===== src/rtl/m4_usb_fifo_regs.sv =====
// ---------------------------------------------------------------------------
// m4_usb_fifo_regs
//
// M4-side end of the USB-serial FIFO pair. A Wishbone slave that gives the M4
// byte-wide access to both FIFOs:
//   - it pops the u2m FIFO (USB -> M4, filled by the USB bridge endpoint);
//   - it pushes the m2u FIFO (M4 -> USB, drained by that endpoint).
// It also provides a status word, sticky error flags, byte counters and an
// RX-available / RX-idle-timeout interrupt.
//
// Register map (word address):
//   0 DATA    R: pop one byte from u2m (0 and RX_UNF if empty)
//             W: push WR_DAT[7:0] into m2u (dropped and TX_OVF if full)
//   1 STATUS  R: [0] u2m_empty [1] m2u_full [7:4] popflag [11:8] pushflag
//                [16] RX_UNF [17] TX_OVF [18] RX_TMO_FLAG
//             W: write-1-to-clear [18:16], gated by BYTE_STB[2]
//   2 IRQ_EN  R/W [1:0]: [0] rx-available, [1] rx-timeout (BYTE_STB[0])
//   3 RX_TMO  R/W [TMO_W-1:0]: idle timeout in cycles, 0 disables it
//   4 COUNT   R: {tx_cnt, rx_cnt}; any write clears both
//   5-7       read 0, writes ignored, still acknowledged
//
// Ports:
//   clk, reset_n            clock, synchronous active-low reset
//   WBs_*                   Wishbone slave (3-bit word address, 32-bit data)
//   FIFO_u2m_*              pop side of the USB->M4 FIFO (first-word-fall-through)
//   FIFO_m2u_*              push side of the M4->USB FIFO
//   usb_rx_irq              registered level interrupt to the M4
//
// Bus handshake: an access starts on any cycle with CYC & STB & !ACK. ACK is
// asserted for exactly one cycle on the following cycle, with RD_DAT valid
// alongside it (RD_DAT is 0 whenever ACK is low). The master must drop STB
// or present a new request after ACK; a still-asserted request starts a new
// access the cycle after ACK.
// ---------------------------------------------------------------------------
module m4_usb_fifo_regs #(
  parameter int               TMO_W   = 16,
  parameter logic [TMO_W-1:0] TMO_RST = 16'd4800
) (
  input  logic        clk,
  input  logic        reset_n,
  input  logic [2:0]  WBs_ADR,
  input  logic        WBs_CYC,
  input  logic        WBs_STB,
  input  logic        WBs_WE,
  input  logic [3:0]  WBs_BYTE_STB,
  input  logic [31:0] WBs_WR_DAT,
  output logic [31:0] WBs_RD_DAT,
  output logic        WBs_ACK,
  output logic        FIFO_u2m_pop,
  input  logic [7:0]  FIFO_u2m_dout,
  input  logic        FIFO_u2m_empty,
  input  logic [3:0]  FIFO_u2m_popflag,
  output logic        FIFO_m2u_push,
  output logic [7:0]  FIFO_m2u_din,
  input  logic        FIFO_m2u_full,
  input  logic [3:0]  FIFO_m2u_pushflag,
  output logic        usb_rx_irq
);

  localparam logic [2:0] A_DATA   = 3'd0;
  localparam logic [2:0] A_STATUS = 3'd1;
  localparam logic [2:0] A_IRQ_EN = 3'd2;
  localparam logic [2:0] A_RX_TMO = 3'd3;
  localparam logic [2:0] A_COUNT  = 3'd4;

  logic             r_ack;
  logic [31:0]      r_rd_dat;
  logic             r_push;
  logic [7:0]       r_din;
  logic             r_irq;
  logic             r_rx_unf;
  logic             r_tx_ovf;
  logic             r_tmo_flag;
  logic [15:0]      r_rx_cnt;
  logic [15:0]      r_tx_cnt;
  logic [1:0]       r_irq_en;
  logic [TMO_W-1:0] r_rx_tmo;
  logic [TMO_W-1:0] r_tmo_cnt;

  logic        w_start;
  logic        w_rd;
  logic        w_wr;
  logic        w_pop;
  logic        w_push_req;
  logic        w_rx_unf_set;
  logic        w_tx_ovf_set;
  logic        w_sts_w1c;
  logic        w_clr_unf;
  logic        w_clr_ovf;
  logic        w_clr_tmo;
  logic        w_tmo_hit;
  logic [31:0] w_rd_mux;
  logic        w_unused;

  // A new access may only start once the previous ACK has been seen.
  assign w_start = WBs_CYC & WBs_STB & ~r_ack;
  assign w_rd    = w_start & ~WBs_WE;
  assign w_wr    = w_start &  WBs_WE;

  // The u2m FIFO is first-word-fall-through: the head byte is captured into
  // RD_DAT on the same edge that pops it. Gated by reset_n so an access that
  // collides with reset never consumes a byte.
  assign w_pop        = w_rd & (WBs_ADR == A_DATA) & ~FIFO_u2m_empty & reset_n;
  assign w_push_req   = w_wr & (WBs_ADR == A_DATA) & ~FIFO_m2u_full;
  assign w_rx_unf_set = w_rd & (WBs_ADR == A_DATA) &  FIFO_u2m_empty;
  assign w_tx_ovf_set = w_wr & (WBs_ADR == A_DATA) &  FIFO_m2u_full;

  assign w_sts_w1c = w_wr & (WBs_ADR == A_STATUS) & WBs_BYTE_STB[2];
  assign w_clr_unf = w_sts_w1c & WBs_WR_DAT[16];
  assign w_clr_ovf = w_sts_w1c & WBs_WR_DAT[17];
  assign w_clr_tmo = w_sts_w1c & WBs_WR_DAT[18];

  // Idle timeout: the counter has seen RX_TMO-1 idle cycles with data waiting
  // and this is the RX_TMO-th. Qualified by !empty so RX_TMO=1 cannot fire on
  // an empty FIFO where the counter is parked at 0.
  assign w_tmo_hit = (r_rx_tmo != '0) & ~FIFO_u2m_empty & ~w_pop &
                     (r_tmo_cnt == (r_rx_tmo - TMO_W'(1)));

  always_comb begin
    w_rd_mux = 32'd0;
    case (WBs_ADR)
      A_DATA:   w_rd_mux = FIFO_u2m_empty ? 32'd0 : {24'd0, FIFO_u2m_dout};
      A_STATUS: w_rd_mux = {13'd0, r_tmo_flag, r_tx_ovf, r_rx_unf,
                            4'd0, FIFO_m2u_pushflag, FIFO_u2m_popflag,
                            2'd0, FIFO_m2u_full, FIFO_u2m_empty};
      A_IRQ_EN: w_rd_mux = {30'd0, r_irq_en};
      A_RX_TMO: w_rd_mux = {{(32-TMO_W){1'b0}}, r_rx_tmo};
      A_COUNT:  w_rd_mux = {r_tx_cnt, r_rx_cnt};
      default:  w_rd_mux = 32'd0;
    endcase
  end

  always_ff @(posedge clk) begin
    if (!reset_n) begin
      r_ack      <= 1'b0;
      r_rd_dat   <= 32'd0;
      r_push     <= 1'b0;
      r_din      <= 8'd0;
      r_irq      <= 1'b0;
      r_rx_unf   <= 1'b0;
      r_tx_ovf   <= 1'b0;
      r_tmo_flag <= 1'b0;
      r_rx_cnt   <= 16'd0;
      r_tx_cnt   <= 16'd0;
      r_irq_en   <= 2'd0;
      r_rx_tmo   <= TMO_RST;
      r_tmo_cnt  <= '0;
    end else begin
      r_ack    <= w_start;
      r_rd_dat <= w_rd ? w_rd_mux : 32'd0;

      // The push is issued alongside ACK; full was checked at access start
      // and nothing else pushes this FIFO, so it cannot fill in between.
      r_push <= w_push_req;
      if (w_push_req) r_din <= WBs_WR_DAT[7:0];

      // Sticky flags: a set in the same cycle as a clear wins.
      r_rx_unf   <= w_rx_unf_set | (r_rx_unf & ~w_clr_unf);
      r_tx_ovf   <= w_tx_ovf_set | (r_tx_ovf & ~w_clr_ovf);
      r_tmo_flag <= w_tmo_hit | (r_tmo_flag & ~(w_clr_tmo | w_pop));

      if (w_wr && (WBs_ADR == A_COUNT)) begin
        r_rx_cnt <= 16'd0;
        r_tx_cnt <= 16'd0;
      end else begin
        if (w_pop)      r_rx_cnt <= r_rx_cnt + 16'd1;
        if (w_push_req) r_tx_cnt <= r_tx_cnt + 16'd1;
      end

      if (w_wr && (WBs_ADR == A_IRQ_EN) && WBs_BYTE_STB[0])
        r_irq_en <= WBs_WR_DAT[1:0];
      if (w_wr && (WBs_ADR == A_RX_TMO))
        r_rx_tmo <= WBs_WR_DAT[TMO_W-1:0];

      // Holding at the match point keeps the flag asserted while the byte
      // stays unread, so a W1C alone cannot clear it; reading the byte does.
      if (FIFO_u2m_empty || w_pop)
        r_tmo_cnt <= '0;
      else if (w_tmo_hit)
        r_tmo_cnt <= r_tmo_cnt;
      else if (r_tmo_cnt != '1)
        r_tmo_cnt <= r_tmo_cnt + TMO_W'(1);

      r_irq <= (r_irq_en[0] & ~FIFO_u2m_empty) | (r_irq_en[1] & r_tmo_flag);
    end
  end

  assign WBs_ACK       = r_ack;
  assign WBs_RD_DAT    = r_rd_dat;
  assign FIFO_u2m_pop  = w_pop;
  assign FIFO_m2u_push = r_push;
  assign FIFO_m2u_din  = r_din;
  assign usb_rx_irq    = r_irq;

  // Byte strobes 1 and 3 and the upper write-data bits have no function.
  assign w_unused = ^{WBs_BYTE_STB, WBs_WR_DAT};

endmodule

===== config.mk =====
export PLATFORM = asap7
export DESIGN_NAME = m4_usb_fifo_regs
export DESIGN_NICKNAME = d
export VERILOG_FILES = /design/src/rtl/m4_usb_fifo_regs.sv
export SDC_FILE = /design/constraint.sdc
export NUM_CORES = 1
export LEC_CHECK = 0
export BUFFER_PORTS_ARGS = -buffer_cell BUFx4_ASAP7_75t_R
export CAP_MARGIN = 15
export CORE_MARGIN = 1.2
export CORE_UTILIZATION = 45
export CORNER = TC
export CTS_CLUSTER_SIZE = 8
export DETAILED_ROUTE_END_ITERATION = 16
export PLACE_DENSITY = 0.65
export SETUP_SLACK_MARGIN = 2.0
export SLEW_MARGIN = 20
export SYNTH_ARGS = -nofsm -noshare
export SYNTH_HDL_FRONTEND = slang
export SYNTH_SLANG_ARGS = --single-unit

===== constraint.sdc =====
# times in ps, capacitances in fF
create_clock -name clk -period 505 [get_ports clk]
set_input_delay 101 -clock clk [delete_from_list [all_inputs] [get_ports clk]]
set_output_delay 101 -clock clk [all_outputs]
set_load 1 [all_outputs]

==> impl_metrics.env, run 1 <==
export IMPL_synth_area_leader_cell="DFFHQNx1"
export IMPL_drive_above_1_share_pct=37.3
export IMPL_syn_nets=680
export IMPL_grt_max_degree=33
export IMPL_r2r_cells=8
export IMPL_seq_power_share_pct=61.0
export IMPL_r2r_slack_ps=45
export IMPL_instances_no_fill=803
export IMPL_io_pins=106
export IMPL_dr_pass1_iters=3
export IMPL_vdd_ir_drop_max_mv=1.55
export IMPL_drc=0
export IMPL_p_sw_share_pct=25.9
export IMPL_synthFlopType="DFFHQNx1"
export IMPL_synth_seq_cells=112
export IMPL_hpwl_um=1240
export IMPL_slew_headroom_pct=45.0
export IMPL_clkTransAtPathRegs_ps=34
export IMPL_period_needed_ps=460
export IMPL_ys_seq_area_share_pct=40.8
export IMPL_ant_nets=0
export IMPL_wl_m3_um=761
export IMPL_cts_sinks=112
export IMPL_status="finished clean"
export IMPL_synthTopCellsByArea="DFFHQNx1 41%, NAND2x1 5.7%, NOR2x1 4.6%"
export IMPL_die_area_um2=247
export IMPL_viasPerCell=6.91
export IMPL_crit_path_start_kind="register"
export IMPL_pwr_share_comb_pct=7.7
export IMPL_async_reset_ff_share_pct=0
export IMPL_clockPowerShare_pct=31.2
export IMPL_wl_per_cell_um=1.99
export IMPL_syn2layout_area_growth_pct=15.9
export IMPL_fin_worst_skew_ps=6.11
export IMPL_row_count=48
export IMPL_cts_hold_buf=0
export IMPL_hold_viol=0
export IMPL_synth_avg_cell_area_um2=0.129
export IMPL_leakage_nw=92.1
export IMPL_r2r_start="r_rx_tmo[3]"
export IMPL_yosys_warnings=1
export IMPL_cp_arrival_ps=517
export IMPL_end_kind="register"
export IMPL_die_h_um=15.7
export IMPL_nets=764
export IMPL_htree_levels=3
export IMPL_max_freq_ghz=2.17
export IMPL_fin_crit_sh_pct=91.1
export IMPL_cts_setup_buffers=0
export IMPL_cts_buffer_depth=2
export IMPL_gr_usage_all_layers_pct=7.91
export IMPL_p_sw_uw=111
export IMPL_first_global_vias=5257
export IMPL_die_w_um=15.7
export IMPL_regToRegEndpoint="r_tmo_cnt[5]"
export IMPL_intPower_uw=319
export IMPL_drt_total_wl_um=1600
export IMPL_tightest_slew_ps=176
export IMPL_drt_iter0_drc=152
export IMPL_io_buffers=90
export IMPL_core_area_um2=172
export IMPL_min_from="r_tx_cnt[6]"
export IMPL_cts_root_buf="BUFx4"
export IMPL_power_density_mw_per_mm2=4650
export IMPL_num_vias=5551
export IMPL_setup_violations=0
export IMPL_wl_m2_um=652
export IMPL_finalSetupTns_ps=0
export IMPL_mappedNetlistArea_um2=80.0
export IMPL_clk_insertion_delay_late_ps=70
export IMPL_cap_violations=0
export IMPL_hold_class="register to register"
export IMPL_worstPathMaxFanout=25
export IMPL_critPathKind="register to register"
export IMPL_hold_depth=1
export IMPL_netlist_instances=618
export IMPL_grt_overflow_total=0
export IMPL_wl_m4_um=96
export IMPL_antennaDiodeCount=0
export IMPL_initial_core_util_pct=46.5
export IMPL_cts_buffers=9
export IMPL_hold_end="WBs_RD_DAT[22]"
export IMPL_cp_data_required_time_ps=562
export IMPL_dp_cells=787
export IMPL_routabilityCongestion=0.544
export IMPL_synth_top_cell_area_share_pct=40.8
export IMPL_ys_types=34
export IMPL_slew_violations=0
export IMPL_ctsResizeCount=0
export IMPL_cts_tree="built"
export IMPL_final_cell_mix="112 x DFFHQNx1, 99 x BUFx4, 81 x INVx1, 52 x NAND2x1, 42 x NOR2x1"
export IMPL_rsz0062_at_grt="false"
export IMPL_final_common_cell="DFFHQNx1"
export IMPL_grt_pass1_wl_um=2510
[worst max path at each step]
| stage | from | endpoint | cells past startpoint |
|---|---|---|---|
| final | r_rx_tmo[3] | r_tmo_cnt[5] | 8 |
| after global routing | r_rx_tmo[0] | r_tmo_cnt[4] | 8 |
| after CTS | r_rx_tmo[3] | r_tmo_cnt[5] | 8 |
| after detailed placement | WBs_ADR[0] | r_tx_cnt[14] | 8 |
| after global placement | WBs_ADR[0] | r_tx_cnt[14] | 8 |
| after floorplan | WBs_ADR[1] | r_rx_cnt[15] | 9 |
[stage by stage]
| step | instance area, um2 | power [mW] | worst slack, ps | util, % | hold WS [ps] |
|---|---|---|---|---|---|
| final | 92.7 | 0.431 | 44.9 | 53.8 | 59.1 |
| after floorplan | 80.0 | 0.294 | 22.7 | - | 57.5 |
| after detailed placement | 90.9 | 0.308 | 39.4 | 52.8 | 60.4 |
| after CTS | 92.7 | 0.432 | 53.5 | 53.8 | 57.7 |
| after global routing | 92.7 | 0.441 | 37.0 | 53.8 | 55.0 |
| after global placement | 90.9 | 0.308 | 44.6 | 52.8 | 60.2 |
[critical path, cell delays in order (launching register included)]
cell and delay, ps:
DFFHQNx1 81, AND5x1 86, AND5x1 54, XNOR2x2 37, OR3x1 31, OR5x1 51, BUFx6f 28, NAND2x1 35
OA211x2 34
[routing by layer]
metal / up-vias / global-route usage [%] / share of wire, %
M1: 2266 / - / -
M2: 2975 / 17.8 / 41
M3: 244 / 15.7 / 48
M4: 66 / 1.45 / 6.0
M5: 0 / 3.56 / 5.4
M6: 0 / 0 / 0
M7: - / 0 / 0
[kinds of logic (layout without fill, tap and decap cells)]
logic type | Yosys count | in the layout | synth area share [%]
flops | 112 | 112 | 40.8
buf+inv | 113 | 202 | 7.49
xor+xnor | 29 | 29 | 5.82
simple gates | 256 | 256 | 29.9
compound gates | 108 | 108 | 16.0
[layout make-up]
class                      instances  area (um2)
multi-input combinational        393        41.3
sequential                       112        32.7
fill                             883        79.5
timing repair buffer             105        10.6
tap                               96        2.80
clock buffer                       9       0.919
inverter                          81        3.54
clock inverter                     7       0.875
[sequential cells by signal, indices dropped and copies added, names as in the netlist]
| signal | cells |
|---|---|
| FIFO_m2u_din | 8 |
| FIFO_m2u_push | 1 |
| WBs_ACK | 1 |
| WBs_RD_DAT | 32 |
| r_irq_en | 2 |
| r_rx_cnt | 16 |
| r_rx_tmo | 16 |
| r_rx_unf | 1 |
| r_tmo_cnt | 16 |
| r_tmo_flag | 1 |
| r_tx_cnt | 16 |
| r_tx_ovf | 1 |
| usb_rx_irq | 1 |
[Yosys cell counts (2+ instances only)]
master / number
OA222x2: 7
AOI211x1: 2
OAI21x1: 8
DFFHQNx1: 112
NAND3x1: 4
AO31x2: 3
AND2x2: 15
AOI21x1: 6
NAND2x1: 52
OA211x2: 29
OA21x2: 19
XOR2x2: 16
OR5x1: 12
OR4x1: 11
OA33x2: 6
AND4x1: 11
AND3x1: 41
BUFx3: 5
BUFx2: 26
XNOR2x2: 13
NOR2x1: 42
NOR3x1: 5
AND5x1: 4
INVx1: 81
OR2x2: 33
AO21x1: 24
OR3x1: 24
[power groups by stage]
stage | Combinational (mW) | Clock, mW | Sequential, mW
detailed placement | 0.0331 | 0 | 0.275
global placement | 0.0328 | 0 | 0.275
CTS | 0.0332 | 0.136 | 0.263
finish | 0.0332 | 0.135 | 0.263
global route | 0.0345 | 0.143 | 0.263
floorplan | 0.0195 | 0 | 0.275
(Power assumes the default switching activity.)
==> run 2: changes to the inputs <==
--- a/config.mk
+++ b/config.mk
@@ -5,6 +5,7 @@
 export SDC_FILE = /design/constraint.sdc
 export NUM_CORES = 1
 export LEC_CHECK = 0
+export ABC_AREA = 1
 export BUFFER_PORTS_ARGS = -buffer_cell BUFx4_ASAP7_75t_R
 export CAP_MARGIN = 15
 export CORE_MARGIN = 1.2
@@ -12,7 +13,7 @@
 export CORNER = TC
 export CTS_CLUSTER_SIZE = 8
 export DETAILED_ROUTE_END_ITERATION = 16
-export PLACE_DENSITY = 0.65
+export PLACE_DENSITY = 0.64
 export SETUP_SLACK_MARGIN = 2.0
 export SLEW_MARGIN = 20
 export SYNTH_ARGS = -nofsm -noshare
==> run 2 against run 1 <==
Final area rose by 19%. Die area increased by 16%. Routed wire length grew 20%. Register-to-register slack gained 21 ps. Worst hold slack got worse by 7.5 ps. Largest power group unchanged.
==> impl_metrics.env, run 2 <==
export IMPL_status="finished clean"
export IMPL_cts_hold_buf=0
export IMPL_leakage_nw=105
export IMPL_power_density_mw_per_mm2=4320
export IMPL_grt_overflow_total=0
export IMPL_grt_pass1_wl_um=3000
export IMPL_tightest_slew_ps=147
export IMPL_synth_area_leader_cell="DFFHQNx1"
export IMPL_cp_data_required_time_ps=560
export IMPL_max_freq_ghz=2.28
export IMPL_htree_levels=3
export IMPL_setup_worst_path_start="r_rx_tmo[1]"
export IMPL_cts_sinks=112
export IMPL_cts_root_buf="BUFx4"
export IMPL_drt_iter0_drc=79
export IMPL_io_buffers=90
export IMPL_syn_nets=849
export IMPL_antennaDiodeCount=0
export IMPL_yosys_top_cells_count="144 x INVx1, 112 x DFFHQNx1, 101 x NAND2x1"
export IMPL_drc=0
export IMPL_num_vias=6462
export IMPL_final_common_cell="INVx1"
export IMPL_path_cells="NAND2x2, NOR2x2, NAND2x2, NOR2x2, NAND2x1, INVx1, OAI21x1, NOR2x1, NAND2x1, NOR2x1, AOI21x1, BUFx3, NAND2x1, AOI21x1"
export IMPL_viasPerCell=6.55
export IMPL_cp_top_family="simple AND/OR/NAND/NOR gates"
export IMPL_cp_arrival_ps=494
export IMPL_ctsResizeCount=0
export IMPL_mappedNetlistArea_um2=95.2
export IMPL_hpwl_um=1560
export IMPL_globalRoutem4Util_pct=2.62
export IMPL_core_area_um2=207
export IMPL_crit_path_start_kind="register"
export IMPL_yosys_warnings=1
export IMPL_drt_total_wl_um=1910
export IMPL_min_from="r_rx_cnt[9]"
export IMPL_fin_util_pct=53.1
export IMPL_worst_path_max_delay_cell="DFFHQNx1"
export IMPL_slew_violations=0
export IMPL_end_kind="register"
export IMPL_cts_setup_buffers=0
export IMPL_worst_path_largest_cell_delay_ps=85
export IMPL_gr_usage_all_layers_pct=8.18
export IMPL_dr_pass1_iters=4
export IMPL_cts_tree="built"
export IMPL_async_reset_ff_share_pct=0
export IMPL_grt_max_degree=28
export IMPL_routabilityCongestion=0.557
export IMPL_first_global_vias=6326
export IMPL_synth_avg_cell_area_um2=0.121
export IMPL_ant_nets=0
export IMPL_rsz0062_at_grt="false"
export IMPL_globalRoute_busiestLayer="M3"
export IMPL_slew_headroom_pct=54.1
export IMPL_wl_per_cell_um=1.94
export IMPL_cap_violations=0
export IMPL_p_total_uw=476
export IMPL_critPathKind="register to register"
export IMPL_cp_common_cell="NAND2x1"
export IMPL_grt_use_m2_pct=17.3
export IMPL_synthTopCellsByArea="DFFHQNx1 34%, NAND2x1 9.3%, INVx1 6.6%"
export IMPL_ys_types=31
export IMPL_hold_viol=0
export IMPL_die_area_um2=287
export IMPL_hold_class="register to register"
export IMPL_row_count=53
export IMPL_clkTransAtPathRegs_ps=39
export IMPL_use_m3_pct=17.7
export IMPL_vdd_ir_drop_max_mv=2.61
export IMPL_fin_worst_skew_ps=7.10
export IMPL_synth_seq_cells=112
export IMPL_ys_seq_area_share_pct=34.3
export IMPL_netlist_instances=787
export IMPL_fin_crit_sh_pct=86.9
export IMPL_io_pins=106
export IMPL_initial_core_util_pct=46.0
export IMPL_worst_path_buf_inv=2
export IMPL_largest_register_ffs=32
export IMPL_synth_most_common_cell="INVx1"
export IMPL_nets=938
export IMPL_worstPathMaxFanout=9
export IMPL_finalSetupTns_ps=0
export IMPL_syn2layout_area_growth_pct=15.6
export IMPL_cts_buffers=9
export IMPL_die_h_um=16.9
export IMPL_setup_violations=0
export IMPL_final_cell_mix="144 x INVx1, 112 x DFFHQNx1, 101 x NAND2x1, 99 x BUFx4, 72 x NOR2x1"
export IMPL_synthFlopType="DFFHQNx1"
export IMPL_cts_buffer_depth=2
export IMPL_die_w_um=16.9
export IMPL_synth_top_cell_area_share_pct=34.3
export IMPL_period_needed_ps=439
export IMPL_drive_above_1_share_pct=25.9
export IMPL_r2r_start="r_rx_tmo[1]"
export IMPL_clk_insertion_delay_late_ps=72
run 2: changes by cell type after synthesis, moves of 11 or more:
| cell | previous run | this run |
|---|---|---|
| INVx1 | 81 | 144 |
| AOI21x1 | 6 | 50 |
| AND3x1 | 41 | 52 |
| NAND2x1 | 52 | 101 |
| NAND3x1 | 4 | 22 |
| OA21x2 | 19 | 43 |
| OR3x1 | 24 | 10 |
| NOR2x1 | 42 | 72 |
| OR5x1 | 12 | 0 |
| OAI21x1 | 8 | 37 |
| OA211x2 | 29 | 4 |
| OR2x2 | 33 | 0 |
run 2: metal layers:
layer / wire (um) / part of all wire (%)
M5: 67 / 3.5
M6: 0 / 0
M2: 746 / 39
M3: 984 / 51
M7: 0 / 0
M4: 116 / 6.1
run 2: logic make-up after synthesis:
logic type	Yosys count	share of synthesized area, %
AND/OR/NAND/NOR	294	29.9
AO/OA/AOI/OAI	182	21.8
buffers and inverters	167	8.56
flip-flops	112	34.3
XOR/XNOR	32	5.39
run 2: power by group:
| part | switching [mW] | internal (mW) |
|---|---|---|
| combinational | 0.0222 | 0.0175 |
| sequential | 0.00134 | 0.261 |
| clock | 0.108 | 0.0653 |
| total | 0.132 | 0.344 |
run 2: area by class of cell:
class / count / area [um2]
fillers: 1071 / 97.0
multi-input cells: 508 / 54.4
flip-flops and latches: 112 / 32.7
repair buffers: 100 / 10.1
inverters: 145 / 6.36
well taps: 106 / 3.09
clock inverters: 6 / 2.13
clock buffers: 10 / 1.36
run 2: path summary, 6_finish.rpt:
check,slack [ps],to,depth (start not counted)
worst max-delay path,66,r_tmo_cnt[11],14
worst min-delay path,52,r_rx_cnt[9],1
worst max register to register,66,r_tmo_cnt[11],14
worst min register to register,52,r_rx_cnt[9],1
run 2: through the flow:
step	worst slack [ps]	std cells	hold WS (ps)	instance area, um2
2_1_floorplan	97.0	787	51.5	95.2
3_3_place_gp	55.4	971	52.8	107
3_5_place_dp	48.6	971	53.4	107
4_1_cts	63.8	987	51.5	110
5_1_grt	46.3	987	47.7	110
6_report	66.2	987	51.6	110
run 2: worst reg2reg max path, delay by kind of cell (launching register included):
family / cells / stage delay [ps]
simple gates: 9 / 221
flops: 1 / 85
compound gates: 3 / 64
buf+inv: 2 / 54
==> run 3: changes to the inputs <==
--- a/config.mk
+++ b/config.mk
@@ -6,14 +6,14 @@
 export NUM_CORES = 1
 export LEC_CHECK = 0
 export ABC_AREA = 1
-export BUFFER_PORTS_ARGS = -buffer_cell BUFx4_ASAP7_75t_R
-export CAP_MARGIN = 15
+export CAP_MARGIN = 20
 export CORE_MARGIN = 1.2
 export CORE_UTILIZATION = 45
 export CORNER = TC
 export CTS_CLUSTER_SIZE = 8
 export DETAILED_ROUTE_END_ITERATION = 16
-export PLACE_DENSITY = 0.64
+export DONT_BUFFER_PORTS = 1
+export PLACE_DENSITY = 0.59
 export SETUP_SLACK_MARGIN = 2.0
 export SLEW_MARGIN = 20
 export SYNTH_ARGS = -nofsm -noshare
==> run 3 against run 2 <==
Worst hold slack worse by 23 ps. First-iteration DRC count is 10% higher. Via count is 4.8% lower. Total power is 7.8% lower. Combinational power is 34% lower. Critical endpoint is now r_tmo_cnt[10].
==> impl_metrics.env, run 3 (synthesis gave the netlist of run 2 again) <==
export IMPL_cp_data_required_time_ps=560
export IMPL_wl_m2_um=747
export IMPL_first_global_vias=5689
export IMPL_hold_class="input pin to register"
export IMPL_hpwl_um=1530
export IMPL_grt_overflow_total=0
export IMPL_status="finished clean"
export IMPL_drt_total_wl_um=1880
export IMPL_power_density_mw_per_mm2=4420
export IMPL_final_common_cell="INVx1"
export IMPL_viasPerCell=6.88
export IMPL_leakage_nw=88.0
export IMPL_timing_hold_ws_ps=28.5
export IMPL_ctsResizeCount=0
export IMPL_drive_above_1_share_pct=17.1
export IMPL_hold_viol=0
export IMPL_htree_levels=3
export IMPL_clkTransAtPathRegs_ps=36
export IMPL_setup_violations=0
export IMPL_die_area_um2=287
export IMPL_cts_buffer_depth=2
export IMPL_die_w_um=16.9
export IMPL_io_buffers=0
export IMPL_vdd_ir_drop_max_mv=1.67
export IMPL_critPathKind="register to register"
export IMPL_cts_buffers=9
export IMPL_tightest_slew_ps=188
export IMPL_dp_cells=878
export IMPL_initial_core_util_pct=46.0
export IMPL_wl_per_cell_um=2.11
export IMPL_rsz0062_at_grt="false"
export IMPL_layout_setup_ws_ps=53.0
export IMPL_max_freq_ghz=2.21
export IMPL_seq_power_share_pct=59.9
export IMPL_row_count=53
export IMPL_largest_register_ffs=32
export IMPL_period_needed_ps=452
export IMPL_fin_worst_skew_ps=7.48
export IMPL_intPower_uw=320
export IMPL_worstPathMaxFanout=9
export IMPL_drt_iter0_drc=87
export IMPL_cp_arrival_ps=507
export IMPL_cts_tree="built"
export IMPL_syn2layout_area_growth_pct=4.12
export IMPL_clockPowerShare_pct=34.1
export IMPL_die_h_um=16.9
export IMPL_cts_root_buf="BUFx4"
export IMPL_r2r_slack_ps=53
export IMPL_cts_setup_buffers=0
export IMPL_regToRegEndpoint="r_tmo_cnt[10]"
export IMPL_ant_nets=0
export IMPL_instances_no_fill=894
export IMPL_gr_usage_all_layers_pct=8.01
export IMPL_pwr_share_comb_pct=5.9
export IMPL_crit_path_start_kind="register"
export IMPL_p_sw_uw=118
export IMPL_pre_cts_ws_ps=54.3
export IMPL_antennaDiodeCount=0
export IMPL_p_sw_share_pct=27.0
export IMPL_num_vias=6151
export IMPL_routabilityCongestion=0.569
export IMPL_wl_m3_um=921
export IMPL_r2r_start="r_rx_tmo[1]"
export IMPL_finalSetupTns_ps=0
export IMPL_slew_headroom_pct=41.3
export IMPL_nets=845
export IMPL_r2r_cells=12
export IMPL_end_kind="register"
export IMPL_core_area_um2=207
export IMPL_grt_pass1_wl_um=2900
export IMPL_cap_violations=0
export IMPL_io_pins=106
export IMPL_grt_max_degree=28
export IMPL_cts_sinks=112
export IMPL_dr_pass1_iters=4
export IMPL_cts_hold_buf=0
export IMPL_min_from="reset_n"
export IMPL_slew_violations=0
export IMPL_final_cell_mix="144 x INVx1, 112 x DFFHQNx1, 101 x NAND2x1, 72 x NOR2x1, 52 x AND3x1"
export IMPL_hold_end="WBs_ACK"
export IMPL_clk_insertion_delay_late_ps=72
export IMPL_wl_m4_um=132
export IMPL_fin_crit_sh_pct=89.5
export IMPL_drc=0
export IMPL_hold_depth=1
## run 3: changes by cell type in the layout (fill, tap and decap cells not counted)
cell,before,now
CKINVDCx8,2,0
CKINVDCx6p67,2,0
CKINVDCx11,1,0
INVx8,0,1
INVx6,0,1
CKINVDCx10,0,1
BUFx4,99,9
BUFx24,1,0
BUFx10,0,1
CKINVDCx9p33,1,0
BUFx3,10,7
INVx3,0,1
INVx5,0,2
## run 3: metrics by stage
step	utilization [%]	cell area [um2]	power, mW
finish	47.9	99.1	0.439
floorplan	-	95.2	0.299
global placement	46.9	97.1	0.301
CTS	47.9	99.1	0.441
detailed placement	46.9	97.1	0.301
global route	47.9	99.1	0.449
## run 3: worst max-delay path, cell delays in order (launching register included)
cell      delay (ps)
DFFHQNx1          84
NAND2x2           38
NOR2x2            38
NAND3x1           45
OAI21x1           25
AOI21x1           22
INVx1             19
AOI21x1           16
NAND2x1           19
OAI21x1           50
BUFx3             46
NAND2x1           15
AOI21x1           13
## run 3: worst max-delay path by stage
| stage | from | cells after the start | end |
|---|---|---|---|
| after floorplan | WBs_ADR[0] | 14 | r_tmo_cnt[6] |
| after global placement | r_rx_tmo[1] | 12 | r_tmo_cnt[6] |
| after detailed placement | r_rx_tmo[1] | 13 | r_tmo_cnt[6] |
| after CTS | r_rx_tmo[1] | 13 | r_tmo_cnt[6] |
| after global routing | r_rx_tmo[1] | 12 | r_tmo_cnt[12] |
| final | r_rx_tmo[1] | 12 | r_tmo_cnt[10] |
## run 3: per-layer routing
layer	vias up	GRT usage, %	share of wire (%)
M4	81	2.99	7.0
M1	2503	-	-
M3	253	16.5	49
M7	-	0	0
M6	0	0	0
M5	0	2.13	4.3
M2	3314	17.3	40
## run 3: area by class of cell
type | instances | area (um2)
clock buffer | 10 | 1.12
clock inverter | 6 | 0.889
fill | 1072 | 108
inverter | 145 | 6.36
multi-input combinational | 508 | 54.4
sequential | 112 | 32.7
tap | 106 | 3.09
timing repair buffer | 7 | 0.612
## run 3: power by group through the flow
stage	logic, mW	registers, mW	clock network (mW)
2_1_floorplan	0.0247	0.275	0
3_3_place_gp	0.0260	0.275	0
3_5_place_dp	0.0261	0.275	0
4_1_cts	0.0262	0.263	0.152
5_1_grt	0.0274	0.263	0.158
6_report	0.0261	0.263	0.150
